--- src/rtl/io_pkg.sv ---
// Shared types and helpers for the IO command arbiter: FSM state encoding and
// the beats-per-command derivation used as the BUFFERCOUNT default.
package io_pkg;

    typedef enum logic [0:0] {
        IDLE  = 1'b0,
        ISSUE = 1'b1
    } arb_state_e;

    // Beats needed to fill one port-width command with data-width words.
    function automatic int unsigned calc_buffer_count(input int unsigned port_bytes,
                                                      input int unsigned data_bits);
        return ((port_bytes * 8) <= data_bits) ? 1 : (port_bytes * 8) / data_bits;
    endfunction

endpackage

--- src/rtl/io_rr_picker.sv ---
// Combinational round-robin selector: first asserted request at or after ptr,
// wrapping modulo N.
module io_rr_picker #(
    parameter int unsigned N = 4,
    parameter int unsigned W = 2
) (
    input  logic [N-1:0] req,
    input  logic [W-1:0] ptr,
    output logic [W-1:0] winner,
    output logic         found
);

    logic [W-1:0] idx;

    always_comb begin
        winner = '0;
        found  = 1'b0;
        idx    = '0;
        for (int unsigned i = 0; i < N; i++) begin
            idx = W'((32'(ptr) + i) % N);
            if (!found && req[idx]) begin
                found  = 1'b1;
                winner = idx;
            end
        end
    end

endmodule

--- src/rtl/io_command_arbiter.sv ---
// Round-robin arbiter issuing multi-beat commands from REQCOUNT requesters to one
// downstream port. Optional stall watchdog enabled by IO_COMMAND_ARBITER_WATCHDOG_EN.
module io_command_arbiter
    import io_pkg::*;
#(
    parameter int unsigned DATABITWIDTH   = 16,
    parameter int unsigned PORTBYTEWIDTH  = 8,
    parameter int unsigned BUFFERCOUNT    = calc_buffer_count(PORTBYTEWIDTH, DATABITWIDTH),
    parameter int unsigned REQCOUNT       = 4,
    parameter int unsigned WATCHDOGCYCLES = 255
) (
    input  logic                             clk,
    input  logic                             sync_rst_n,
    input  logic                             clk_en,
    input  logic [REQCOUNT-1:0]              ReqACK,
    output logic [REQCOUNT-1:0]              ReqREQ,
    input  logic [REQCOUNT-1:0]              ReqLoadEn,
    input  logic [REQCOUNT-1:0]              ReqStoreEn,
    input  logic [REQCOUNT*DATABITWIDTH-1:0] ReqData,
    output logic                             CmdACK,
    input  logic                             CmdREQ,
    output logic                             CmdLoadEn,
    output logic                             CmdStoreEn,
    output logic [BUFFERCOUNT-1:0]           CmdWordEn,
    output logic [DATABITWIDTH-1:0]          CmdData,
    output logic [$clog2(REQCOUNT)-1:0]      GrantId,
    output logic                             Busy
`ifdef IO_COMMAND_ARBITER_WATCHDOG_EN
    ,
    output logic                             WatchdogErr
`endif
);

    localparam int unsigned GRANT_W = $clog2(REQCOUNT);
    localparam int unsigned BEAT_W  = (BUFFERCOUNT > 1) ? $clog2(BUFFERCOUNT) : 1;

    if (REQCOUNT < 2 || REQCOUNT > 16 || (PORTBYTEWIDTH % 2) != 0 || WATCHDOGCYCLES == 0)
    begin : g_bad_cfg
        $error("io_command_arbiter: unsupported parameter set");
    end

    arb_state_e         state_q, state_d;
    logic [GRANT_W-1:0] grant_id_q, grant_id_d;
    logic [GRANT_W-1:0] rr_ptr_q, rr_ptr_d;
    logic [BEAT_W-1:0]  beat_cnt_q, beat_cnt_d;
    logic               load_en_q, load_en_d;
    logic               store_en_q, store_en_d;

    logic                    pick_found;
    logic [GRANT_W-1:0]      pick_id;
    logic                    sel_ack;
    logic [DATABITWIDTH-1:0] sel_data;
    logic                    accept;
    logic                    last_beat;
    logic [GRANT_W-1:0]      ptr_after_grant;
    logic                    wdog_trip;

`ifdef IO_COMMAND_ARBITER_WATCHDOG_EN
    localparam int unsigned WDOG_W = $clog2(WATCHDOGCYCLES + 1);
    logic [WDOG_W-1:0] wdog_q, wdog_d;
    logic              wdog_err_q, wdog_err_d;
`endif

    io_rr_picker #(
        .N (REQCOUNT),
        .W (GRANT_W)
    ) u_picker (
        .req    (ReqACK),
        .ptr    (rr_ptr_q),
        .winner (pick_id),
        .found  (pick_found)
    );

    // Owner's valid and word, muxed by the registered grant.
    always_comb begin
        sel_ack  = 1'b0;
        sel_data = '0;
        for (int unsigned i = 0; i < REQCOUNT; i++) begin
            if (GRANT_W'(i) == grant_id_q) begin
                sel_ack  = ReqACK[i];
                sel_data = ReqData[i*DATABITWIDTH +: DATABITWIDTH];
            end
        end
    end

    always_comb begin
        accept          = (state_q == ISSUE) && sel_ack && CmdREQ && clk_en;
        last_beat       = (beat_cnt_q == BEAT_W'(BUFFERCOUNT - 1));
        ptr_after_grant = (grant_id_q == GRANT_W'(REQCOUNT - 1)) ? '0 : grant_id_q + GRANT_W'(1);
`ifdef IO_COMMAND_ARBITER_WATCHDOG_EN
        wdog_trip = (state_q == ISSUE) && clk_en && !accept &&
                    ((wdog_q + WDOG_W'(1)) == WDOG_W'(WATCHDOGCYCLES));
`else
        wdog_trip = 1'b0;
`endif
    end

    // FSM state register.
    always_ff @(posedge clk) begin
        if (!sync_rst_n) state_q <= IDLE;
        else             state_q <= state_d;
    end

    // FSM next state; nothing moves while clk_en is low.
    always_comb begin
        state_d = state_q;
        if (clk_en) begin
            case (state_q)
                IDLE:    if (pick_found) state_d = ISSUE;
                ISSUE:   if ((accept && last_beat) || wdog_trip) state_d = IDLE;
                default: state_d = IDLE;
            endcase
        end
    end

    // FSM outputs: drive the downstream port only while a command is owned.
    always_comb begin
        CmdACK    = 1'b0;
        ReqREQ    = '0;
        CmdWordEn = '0;
        CmdData   = '0;
        if (state_q == ISSUE) begin
            CmdACK    = sel_ack;
            CmdWordEn = BUFFERCOUNT'(1) << beat_cnt_q;
            CmdData   = sel_data;
            if (sel_ack && CmdREQ) ReqREQ[grant_id_q] = 1'b1;
        end
    end

    // Grant, pointer, beat and command-type bookkeeping.
    always_comb begin
        grant_id_d = grant_id_q;
        rr_ptr_d   = rr_ptr_q;
        beat_cnt_d = beat_cnt_q;
        load_en_d  = load_en_q;
        store_en_d = store_en_q;
        if (clk_en) begin
            if (state_q == IDLE) begin
                if (pick_found) begin
                    grant_id_d = pick_id;
                    beat_cnt_d = '0;
                    load_en_d  = ReqLoadEn[pick_id];
                    store_en_d = ReqStoreEn[pick_id];
                end
            end else begin
                if (accept) beat_cnt_d = beat_cnt_q + BEAT_W'(1);
                if ((accept && last_beat) || wdog_trip) rr_ptr_d = ptr_after_grant;
            end
        end
    end

    always_ff @(posedge clk) begin
        if (!sync_rst_n) begin
            grant_id_q <= '0;
            rr_ptr_q   <= '0;
            beat_cnt_q <= '0;
            load_en_q  <= 1'b0;
            store_en_q <= 1'b0;
        end else begin
            grant_id_q <= grant_id_d;
            rr_ptr_q   <= rr_ptr_d;
            beat_cnt_q <= beat_cnt_d;
            load_en_q  <= load_en_d;
            store_en_q <= store_en_d;
        end
    end

`ifdef IO_COMMAND_ARBITER_WATCHDOG_EN
    // Stall counter: counts enabled ISSUE cycles without an accepted beat.
    always_comb begin
        wdog_d     = wdog_q;
        wdog_err_d = wdog_err_q;
        if (clk_en) begin
            wdog_err_d = wdog_trip;
            if (state_q != ISSUE || accept || wdog_trip) wdog_d = '0;
            else                                         wdog_d = wdog_q + WDOG_W'(1);
        end
    end

    always_ff @(posedge clk) begin
        if (!sync_rst_n) begin
            wdog_q     <= '0;
            wdog_err_q <= 1'b0;
        end else begin
            wdog_q     <= wdog_d;
            wdog_err_q <= wdog_err_d;
        end
    end

    assign WatchdogErr = wdog_err_q;
`endif

    assign CmdLoadEn  = load_en_q;
    assign CmdStoreEn = store_en_q;
    assign GrantId    = grant_id_q;
    assign Busy       = (state_q != IDLE);

endmodule
--- config.mk ---
export PLATFORM = ihp-sg13g2
export DESIGN_NAME = io_command_arbiter
export DESIGN_NICKNAME = d
export VERILOG_FILES = /design/src/rtl/io_pkg.sv /design/src/rtl/io_rr_picker.sv /design/src/rtl/io_command_arbiter.sv
export SDC_FILE = /design/constraint.sdc
export NUM_CORES = 1
export LEC_CHECK = 0
export ABC_AREA = 1
export BUFFER_PORTS_ARGS = -buffer_cell sg13g2_buf_4
export CAP_MARGIN = 20
export CORE_MARGIN = 20
export CORE_UTILIZATION = 35
export DETAILED_ROUTE_END_ITERATION = 6
export PLACE_DENSITY = 0.72
export SYNTH_ARGS = -nofsm -noshare
export SYNTH_HDL_FRONTEND = slang
export SYNTH_HIERARCHICAL = 1
export SYNTH_SLANG_ARGS = --single-unit
--- constraint.sdc ---
create_clock -name clk -period 1.55 [get_ports clk]
set_clock_uncertainty 0.15 [all_clocks]
set_input_delay 0.0775 -clock clk [delete_from_list [all_inputs] [get_ports clk]]
set_output_delay 0.0775 -clock clk [all_outputs]
set_load 0.02 [all_outputs]
# == Word level (Yosys, flattened, before mapping) ==
# Cells that the tools add are included.
# Widths: inputs -> output; s select.
# totals
register_bits,9
out_inout_bits,30
input_bits,80
wordCells,85
# op_classes
eq_ne,6
bitwise_logic,1
n_mux,42
n_shift,1
n_lt_le_gt_ge,7
addsub,5
n_reduce_logical,17
# ops
op,count
$mux 16,5
$lt 2x3->1 const B,6
$mux 1,18
$mux 2,8
$bmux 1 s2,6
$mux 4,3
$logic_and 1x1->1,9
$reduce_and 3->1,3
$add 2x1->2 const B,3
$add 2x2->2 const B,2
$eq 2x2->1 const A,2
$eq 2x2->1 const B,2
$shl 1x2->4 const A,1
$logic_not 1->1,3
$demux 1 s2,1
$eq 1x2->1 const A,1
$ge 2x1->1 const B,1
$logic_not 2->1,1
$ne 2x1->1 const B,1
$pmux 1 s2,1
$reduce_bool 2->1,1
$not 1->1,1

# == Longest topological paths before layout ==
# Gate-level depths: netlist of run 1.
# logic_depth
depth_word,14
mapped_depth,13

# == Cells and area by module ==
# Netlist of run 1, hierarchy kept.
# modules_own_cells
mod,area_each_um2,n_inst,cells_per_inst
io_command_arbiter,1850.6,1,176
io_rr_picker,495.3,1,51

# == Worst setup path after synthesis of run 1 ==
# Ideal clock, no wire load.
# synth_path
path_type,reg-to-reg
from,register rr_ptr_q[0]
to,register load_en_q (netlist: CmdLoadEn)
stages_incl_launch_ff,13
t_arrival_ns,1.082
setup_ns,0.125
t_required_ns,1.275
slack_ns,0.193
cell_sequence,dfrbpq_1 -> buf_16 -> inv_8 -> nand2_2 -> nand2_2 -> nor2_2 -> nand2_2 -> nand2_2 -> nand2_2 -> a21oi_2 -> mux2_1 -> a22oi_1 -> a21oi_1
# synth_between
elab_chain_cells,14
elab_cells_between_ends,28
# synth_rtl
element,line_no,source
start: declaration,io_command_arbiter.sv:44,"logic [GRANT_W-1:0] rr_ptr_q, rr_ptr_d;"
start signal: assignment,io_command_arbiter.sv:161,rr_ptr_q <= rr_ptr_d;
"parallel branches: the longest is 11 deep, another holds $add 2x1->2",--,
$mux 2 (*),io_rr_picker.sv:21,if (!found && req[idx]) begin
via pick_id[0],io_command_arbiter.sv:50,logic [GRANT_W-1:0] pick_id;
$bmux 1 s2 (*),io_command_arbiter.sv:142,load_en_d = ReqLoadEn[pick_id];
$mux 1 (not written as such) (*),io_command_arbiter.sv:142,
end signal: assignment,io_command_arbiter.sv:163,load_en_q <= load_en_d;
end: declaration,io_command_arbiter.sv:46,"logic load_en_q, load_en_d;"
# Mark *: on every way through the listed nets, which the timed path passes. The select of a mux whose other input is x is not followed.
# A chain may end at the register's enable or synchronous reset.

# == Worst setup path in the final report of run 1 ==
# Ends and elaborated chain as after synthesis.

==> flow_metrics.env, run 1 <==
export IMPL_worst_pin_slew_ns=0.200
export IMPL_holdWs_ns=0.0428
export IMPL_synthCells=227
export IMPL_ir_worst_vdd_mv=4.07
export IMPL_antenna_found_initial=0
export IMPL_drtIter0Drc=110
export IMPL_critPathSlowestCell="dfrbpq_2"
export IMPL_power_density_nw_per_um2=209
export IMPL_synth_seq_area_share=0.188
export IMPL_diodes=0
export IMPL_grt_overflow=0
export IMPL_required_ns=1.45
export IMPL_route_detailed_drc=0
export IMPL_yosys_most_used_dff="dfrbpq_1"
export IMPL_cts_clk_slew_worst_paths_ns=0.04
export IMPL_cts_tree="built"
export IMPL_ant_nets=0
export IMPL_p_int_mw=0.617
export IMPL_ys_ff_latch=9
export IMPL_grt_pass1_wl_mm=12.0
export IMPL_n_tap_cell=0
export IMPL_first_pass_iters=4
export IMPL_coreArea_um2=6170
export IMPL_layout_setup_ws_ns=0.0957
export IMPL_fp_dieH_um=122
export IMPL_drt_vias_per_instance=5.06
export IMPL_hp_class="input port to flop"
export IMPL_slew_limit_headroom=0.920
export IMPL_synth_cell_type_count=26
export IMPL_dp_slack_ns=0.0249
export IMPL_fmax_mhz=688
export IMPL_hold_viol=0
export IMPL_worstSetupPathType="flop to flop"
export IMPL_track_usage=0.0734
export IMPL_post_drt_wl_per_cell_um=23.0
export IMPL_num_io_pins=110
export IMPL_area_delta_synth_final_pct=76.3
export IMPL_cp_num_buf_inv=2
export IMPL_p_sw_mw=0.246
export IMPL_dieArea_um2=14900
export IMPL_start_util=0.380
export IMPL_final_cell_mix="112 x buf_4, 50 x nand2_1, 36 x inv_1"
export IMPL_final_common_cell="buf_4"
export IMPL_status="finished, final reports clean"
export IMPL_crit_chain="buf_8 -> inv_8 -> nand2_2 -> nand2_2 -> nor2_2 -> nand2_2 -> nand2_2 -> nand2_2 -> a21oi_2 -> mux2_1 -> a22oi_1 -> a21oi_1"
export IMPL_fp_row_count=20
export IMPL_fillers=338
export IMPL_clock_latency_ns=0.17
export IMPL_cts_root_buf="buf_4"
export IMPL_period_minus_slack_ns=1.45
export IMPL_fp_dieW_um=122
export IMPL_hpwlAfterDp_mm=7.48
export IMPL_slew_viol_final=0
export IMPL_vias=1827
export IMPL_grt_pass1_vias=1835
export IMPL_crit_path_end_kind="flop"
export IMPL_gp_congestion=0.510
export IMPL_nets=442
export IMPL_yosysWarnings=4
export IMPL_portBuffers=109
export IMPL_switching_share=0.285
export IMPL_period_share=0.938
export IMPL_critPathArrivalTime_ns=1.35
export IMPL_drt_wl_total_mm=8.30
export IMPL_crit_fanout=8
export IMPL_clock_sinks=9
export IMPL_cts_buffers=3
export IMPL_crit_family="simple AND/OR/NAND/NOR gates"
export IMPL_clkPwrFrac=0.144
export IMPL_grt_max_degree=9
export IMPL_p_seq_frac=0.395
export IMPL_finalSetupViolCount=0
export IMPL_drive_above_1_share=0.393
export IMPL_grt_setup_unrepaired="false"
export IMPL_crit_top_cell="nand2_2"
export IMPL_cts_htree_levels=1
export IMPL_drv_fanout=0
export IMPL_max_cap_viol_count=0
export IMPL_tns_ns=0
export IMPL_synth_area_um2=2350
export IMPL_power_leakage_nw=163
export IMPL_start_kind="flop"
export IMPL_clockBufferDepth=2
export IMPL_pwr_share_comb=0.461
export IMPL_syn_avg_cell_area_um2=10.3
export IMPL_critPathMaxStageDelay_ns=0.20
## power by group through the flow
stage / Sequential (mW) / Clock [mW] / Combinational (mW)
6_report: 0.341 / 0.124 / 0.398
5_1_grt: 0.343 / 0.136 / 0.436
4_1_cts: 0.341 / 0.127 / 0.390
3_5_place_dp: 0.345 / 0 / 0.387
3_3_place_gp: 0.344 / 0 / 0.384
2_1_floorplan: 0.347 / 0 / 0.170
## cells by family after synthesis
logic type	count (synthesis)	synth area share
buffers and inverters	46	0.138
other	1	0.00309
xor gates and xnor gates	2	0.0124
muxes	2	0.0155
DFF	9	0.188
AOI/OAI and AO/OA	48	0.227
and+or+nand+nor	119	0.415
## worst min-delay path: cells and delay by family
family        cells  cell delay [ns]
buf+inv           1             0.07
simple gates      3             0.14
## cell usage after synthesis, types with 4 or more instances
cell type | number | area [µm²]
a21oi_1 | 8 | 72.6
a221oi_1 | 16 | 232
buf_1 | 7 | 50.8
dfrbpq_1 | 9 | 441
inv_1 | 36 | 196
nand2_1 | 51 | 370
nand2_2 | 10 | 109
nand2b_1 | 4 | 36.3
nand3_1 | 8 | 72.6
nor2_1 | 29 | 210
nor2_2 | 5 | 54.4
nor2b_1 | 4 | 36.3
o21ai_1 | 20 | 181
## state kept, by name (all words and copies together), names as in the netlist
signal	cells
GrantId	2
beat_cnt_q	2
rr_ptr_q	2
Busy	1
CmdLoadEn	1
CmdStoreEn	1
## through the flow
stage                     total power [mW]  cells   util  cell area [µm²]
after floorplan                      0.517    235      -             2400
after global placement               0.728    349  0.648             4000
after detailed placement             0.732    349  0.648             4000
after CTS                            0.858    354  0.659             4060
after global routing                 0.914    361  0.670             4140
final                                0.864    361  0.670             4140
## metal layers
metal / routed length [µm] / up-vias / track usage
Metal2: 3770 / 798 / 0.162
Metal4: 94 / 0 / 0
Metal3: 4440 / 21 / 0.135
Metal5: 0 / - / 0
Metal1: - / 1008 / -
## timing repair
action,CTS,global route
setup endpoints to repair,0,23
resized for setup,0,7
hold buffers,1,0
setup buffers,0,7
endpoints found under the hold margin,8,0
## final cells by class
| type | count | area [µm²] | area share |
|---|---|---|---|
| clock inverters | 1 | 5.44 | 0.00132 |
| flip-flops and latches | 9 | 443 | 0.107 |
| repair buffers | 131 | 1780 | 0.430 |
| clock buffers | 3 | 43.5 | 0.0105 |
| tie cells | 9 | 65.3 | 0.0158 |
| multi-input cells | 171 | 1580 | 0.383 |
| inverters | 37 | 216 | 0.0522 |
## path summary, 6_finish.rpt
path	startpoint	end	slack [ns]	cells after the start
setup / recovery	rr_ptr_q[0]$_SDFFE_PN0P_	CmdLoadEn$_SDFFE_PN0P_	0.1	12
hold reg to reg	Busy$_SDFFE_PN0P_	Busy$_SDFFE_PN0P_	0.18	2
hold / removal	clk_en	rr_ptr_q[0]$_SDFFE_PN0P_	0.04	4
setup reg to reg	rr_ptr_q[0]$_SDFFE_PN0P_	CmdLoadEn$_SDFFE_PN0P_	0.1	12
Power figures use the tool's default switching activity.
==> run 2: changes to the inputs <==
Settings changed: MAX_ROUTING_LAYER from default to Metal4, SLEW_MARGIN from default to 25.
==> flow_metrics.env, run 2 (same netlist as run 1, synthesis figures left out) <==
export IMPL_fp_dieW_um=122
export IMPL_top_layer_used="Metal4"
export IMPL_hpwlAfterDp_mm=7.48
export IMPL_power_density_nw_per_um2=209
export IMPL_grt_max_degree=9
export IMPL_clock_latency_ns=0.17
export IMPL_status="finished, final reports clean"
export IMPL_max_cap_viol_count=0
export IMPL_p_sw_mw=0.247
export IMPL_cts_tree="built"
export IMPL_drtIter0Drc=97
export IMPL_diodes=0
export IMPL_p_seq_frac=0.395
export IMPL_wl_metal3_mm=4.39
export IMPL_nets=442
export IMPL_route_detailed_drc=0
export IMPL_vias=1802
export IMPL_grt_setup_unrepaired="false"
export IMPL_cp_num_buf_inv=2
export IMPL_postLayoutCellArea_um2=4140
export IMPL_antenna_found_initial=0
export IMPL_drt_vias_per_instance=4.99
export IMPL_critPathArrivalTime_ns=1.36
export IMPL_fp_row_count=20
export IMPL_placed_cell_area_um2=4000
export IMPL_power_leakage_nw=163
export IMPL_area_delta_synth_final_pct=76.3
export IMPL_required_ns=1.45
export IMPL_final_common_cell="buf_4"
export IMPL_wl_metal2_mm=3.86
export IMPL_cts_htree_levels=1
export IMPL_coreArea_um2=6170
export IMPL_slew_limit_headroom=0.921
export IMPL_period_share=0.942
export IMPL_grt_pass1_wl_mm=12.0
export IMPL_drive_above_1_share=0.393
export IMPL_crit_path_end_kind="flop"
export IMPL_fmax_mhz=685
export IMPL_cts_clk_slew_worst_paths_ns=0.04
export IMPL_ant_nets=0
export IMPL_fp_dieH_um=122
export IMPL_first_pass_iters=4
export IMPL_p_int_mw=0.617
export IMPL_hold_viol=0
export IMPL_crit_family="simple AND/OR/NAND/NOR gates"
export IMPL_clkPwrFrac=0.144
export IMPL_placed_cells=349
export IMPL_start_kind="flop"
export IMPL_switching_share=0.285
export IMPL_post_drt_wl_per_cell_um=23.0
export IMPL_clock_sinks=9
export IMPL_drv_fanout=0
export IMPL_ir_worst_vdd_mv=4.07
export IMPL_n_tap_cell=0
export IMPL_finalNonFillerCells=361
export IMPL_crit_chain="buf_8 -> inv_8 -> nand2_2 -> nand2_2 -> nor2_2 -> nand2_2 -> nand2_2 -> nand2_2 -> a21oi_2 -> mux2_1 -> a22oi_1 -> a21oi_1"
export IMPL_start_util=0.380
export IMPL_cts_root_buf="buf_4"
export IMPL_crit_top_cell="nand2_2"
export IMPL_crit_fanout=8
export IMPL_slew_viol_final=0
export IMPL_clockBufferDepth=2
export IMPL_drt_wl_total_mm=8.31
export IMPL_gp_congestion=0.633
export IMPL_finalSetupViolCount=0
export IMPL_grt_overflow=0
export IMPL_num_io_pins=110
export IMPL_final_cell_mix="112 x buf_4, 50 x nand2_1, 36 x inv_1"
export IMPL_pwr_share_comb=0.461
export IMPL_track_usage=0.102
export IMPL_route_metal4_wl_um=56
export IMPL_worst_pin_slew_ns=0.199
export IMPL_tns_ns=0
export IMPL_dieArea_um2=14900
export IMPL_worstSetupPathType="flop to flop"
export IMPL_grt_pass1_vias=1851
export IMPL_critPathSlowestCell="dfrbpq_2"
export IMPL_cts_buffers=3
export IMPL_hp_class="input port to flop"
export IMPL_critPathMaxStageDelay_ns=0.20
export IMPL_period_minus_slack_ns=1.46
export IMPL_portBuffers=109
## run 2: cell counts in the layout (fill, tap and decap cells not counted)
Identical to the previous run, type by type.
## run 2: cell type report
type | instances | area, µm²
fill | 338 | 2030
timing repair buffer | 131 | 1780
multi-input combinational | 171 | 1580
sequential | 9 | 443
inverter | 37 | 216
tie | 9 | 65.3
clock buffer | 3 | 43.5
clock inverter | 1 | 5.44
## run 2: final timing paths
path	start	end	slack, ns	cells after the start
max	rr_ptr_q[0]$_SDFFE_PN0P_	CmdLoadEn$_SDFFE_PN0P_	0.09	12
max reg2reg	rr_ptr_q[0]$_SDFFE_PN0P_	CmdLoadEn$_SDFFE_PN0P_	0.09	12
min reg2reg	Busy$_SDFFE_PN0P_	Busy$_SDFFE_PN0P_	0.18	2
min	clk_en	rr_ptr_q[0]$_SDFFE_PN0P_	0.04	4
## run 2: worst min-delay path, cell delays in order
cell and delay, ns:
buf_4 0.07, nand4_1 0.04, nand2_1 0.05, nor2_1 0.05
## run 2: routing by layer
metal	track usage	vias up
Metal1	-	1007
Metal2	0.162	783
Metal3	0.134	12
Metal4	0	0
Metal5	-	-
## run 2: through the flow
stage | utilization | total power [mW] | worst slack, ns | hold WS, ns
global placement | 0.648 | 0.728 | 0.0588 | 0.114
CTS | 0.659 | 0.858 | 0.0123 | 0.0444
floorplan | - | 0.517 | 0.193 | 0.0133
detailed placement | 0.648 | 0.732 | 0.0249 | 0.116
finish | 0.670 | 0.864 | 0.0898 | 0.0437
global route | 0.670 | 0.914 | 0.00238 | 0.0574
## run 2: timing repair
action	in CTS	in global routing
hold buffers	1	0
resized for setup	0	7
hold endpoints to repair	8	0
endpoints found under the setup margin	0	22
setup buffers	0	7
## run 2: power by group through the flow
stage	Clock, mW	Sequential, mW	Combinational (mW)
after floorplan	0	0.347	0.170
after global placement	0	0.344	0.384
after detailed placement	0	0.345	0.387
after CTS	0.127	0.341	0.390
after global routing	0.136	0.343	0.436
final	0.124	0.341	0.399
==> run 3: changes to the inputs <==
Settings changed: PLACE_DENSITY 0.72 to 0.73, SYNTH_HIERARCHICAL 1 to default.
==> flow_metrics.env, run 3 <==
export IMPL_utilization=0.670
export IMPL_final_cell_mix="113 x buf_4, 46 x nand2_1, 34 x inv_1"
export IMPL_finalNonFillerCells=351
export IMPL_period_minus_slack_ns=1.43
export IMPL_drtIter0Drc=67
export IMPL_r2r_slack_ns=0.12
export IMPL_synthCells=218
export IMPL_drt_wl_total_mm=8.08
export IMPL_drive_above_1_share=0.399
export IMPL_antenna_found_initial=0
export IMPL_first_pass_iters=4
export IMPL_gp_congestion=0.694
export IMPL_slew_viol_final=0
export IMPL_clock_latency_ns=0.17
export IMPL_placed_cells=343
export IMPL_status="finished, final reports clean"
export IMPL_post_drt_wl_per_cell_um=23.0
export IMPL_grt_max_degree=9
export IMPL_crit_chain="buf_8 -> nand2_1 -> inv_1 -> nor2_1 -> nor2_1 -> nor2_1 -> nand2_2 -> nand3_1 -> buf_4 -> nand3_1 -> nand3_1 -> nand2_1 -> a21oi_1"
export IMPL_cts_clk_slew_worst_paths_ns=0.04
export IMPL_power_leakage_nw=159
export IMPL_dieArea_um2=14400
export IMPL_grt_pass1_vias=1878
export IMPL_worst_pin_slew_ns=0.176
export IMPL_required_ns=1.45
export IMPL_synth_seq_area_share=0.196
export IMPL_dp_slack_ns=0.114
export IMPL_period_share=0.922
export IMPL_hold_viol=0
export IMPL_yosysWarnings=1
export IMPL_nets=432
export IMPL_max_cap_viol_count=0
export IMPL_layout_setup_ws_ns=0.121
export IMPL_power_density_nw_per_um2=209
export IMPL_finalSetupViolCount=0
export IMPL_cts_htree_levels=1
export IMPL_vias=1773
export IMPL_critPathMaxStageDelay_ns=0.23
export IMPL_crit_path_end_kind="flop"
export IMPL_fin_total_pwr_mw=0.843
export IMPL_syn_avg_cell_area_um2=10.3
export IMPL_grt_overflow=0
export IMPL_hpwlAfterDp_mm=7.28
export IMPL_netlist_area_leader_share=0.196
export IMPL_route_detailed_drc=0
export IMPL_start_util=0.373
export IMPL_ant_nets=0
export IMPL_cts_buffers=3
export IMPL_portBuffers=109
export IMPL_clockBufferDepth=2
export IMPL_final_common_cell="buf_4"
export IMPL_placed_cell_area_um2=3930
export IMPL_synth_largest_area_cell="dfrbpq_1"
export IMPL_clock_sinks=9
export IMPL_track_usage=0.107
export IMPL_slew_limit_headroom=0.930
export IMPL_grt_pass1_wl_mm=12.3
export IMPL_drv_fanout=0
export IMPL_critPathArrivalTime_ns=1.33
export IMPL_diodes=0
export IMPL_num_io_pins=110
export IMPL_crit_fanout=8
export IMPL_yosysMostFrequentCell="nand2_1"
export IMPL_area_delta_synth_final_pct=79.4
export IMPL_postLayoutCellArea_um2=4040
export IMPL_n_tap_cell=0
export IMPL_worstSetupPathType="flop to flop"
export IMPL_synth_common_cells="46 x nand2_1, 34 x inv_1, 29 x nor2_1"
export IMPL_synth_area_um2=2250
export IMPL_cts_root_buf="buf_4"
export IMPL_critPathSlowestCell="dfrbpq_1"
export IMPL_synth_cell_type_count=20
export IMPL_synthTopCellsByArea="dfrbpq_1 20%, nand2_1 15%, a221oi_1 11%"
export IMPL_hp_class="input port to flop"
export IMPL_fp_dieW_um=120
export IMPL_ys_ff_latch=9
export IMPL_drt_vias_per_instance=5.05
export IMPL_fp_dieH_um=120
export IMPL_ir_worst_vdd_mv=2.29
export IMPL_cts_tree="built"
export IMPL_start_kind="flop"
export IMPL_yosys_most_used_dff="dfrbpq_1"
export IMPL_fp_row_count=20
export IMPL_coreArea_um2=6020
export IMPL_fmax_mhz=700
run 3: cell types whose count changed in the layout (fill, tap and decap cells not counted), moves of 3 or more:
| cell | before | now |
|---|---|---|
| nand3_1 | 8 | 17 |
| buf_1 | 13 | 9 |
| nand2_1 | 50 | 46 |
| nand2b_1 | 4 | 0 |
| o21ai_1 | 20 | 24 |
| a21oi_1 | 7 | 10 |
| a22oi_1 | 3 | 0 |
| nand2_2 | 11 | 8 |
| nand4_1 | 3 | 0 |
run 3: cell families after synthesis:
group                     Yosys count  synth area share
AOI/OAI and AO/OA                  51             0.247
xor gates and xnor gates            2            0.0129
buffers and inverters              42             0.130
DFF                                 9             0.196
other                               1           0.00323
and+or+nand+nor                   113             0.411
run 3: final cells by class:
| class | count | area (µm²) |
|---|---|---|
| repair buffers | 128 | 1770 |
| tie cells | 9 | 65.3 |
| fillers | 334 | 1990 |
| clock inverters | 1 | 5.44 |
| inverters | 35 | 205 |
| multi-input cells | 166 | 1510 |
| clock buffers | 3 | 43.5 |
| flip-flops and latches | 9 | 443 |
run 3: per-layer routing:
metal,vias up,global-route usage,wire [µm]
Metal1,984,-,-
Metal2,766,0.196,4430
Metal3,23,0.121,3580
Metal4,0,0,73
Metal5,-,-,0
run 3: worst paths after layout:
check                           startpoint                     end  cells after the start
setup / recovery  rr_ptr_q[0]$_SDFFE_PN0P_  CmdLoadEn$_SDFFE_PN0P_                     13
hold / removal                      clk_en       Busy$_SDFFE_PN0P_                      3
setup reg to reg  rr_ptr_q[0]$_SDFFE_PN0P_  CmdLoadEn$_SDFFE_PN0P_                     13
hold reg to reg     CmdLoadEn$_SDFFE_PN0P_  CmdLoadEn$_SDFFE_PN0P_                      2
run 3: what timing repair did:
item / in CTS / in global routing
hold buffers: 1 / 0
setup buffers: 0 / 3
hold endpoints to repair: 9 / 0
setup endpoints to repair: 0 / 15
gates resized for setup: 0 / 8
run 3: metrics by stage:
step / hold slack [ns] / setup TNS, ns
6_report: 0.0254 / 0
5_1_grt: 0.0521 / -0.00817
3_5_place_dp: 0.107 / 0
3_3_place_gp: 0.105 / 0
2_1_floorplan: 0.0131 / 0
4_1_cts: 0.0119 / 0
run 3: where the power goes:
group / internal, mW / total (mW) / switching, mW
registers: 0.329 / 0.338 / 0.00859
clock network: 0.0728 / 0.126 / 0.0526
logic: 0.203 / 0.380 / 0.176
total: 0.606 / 0.843 / 0.237
run 3: critical path, delay by kind of cell, from the launching register on:
kind,cells,cell delay [ns]
buffers and inverters,3,0.28
AOI/OAI and AO/OA,1,0.05
and+or+nand+nor,9,0.60
DFF,1,0.23
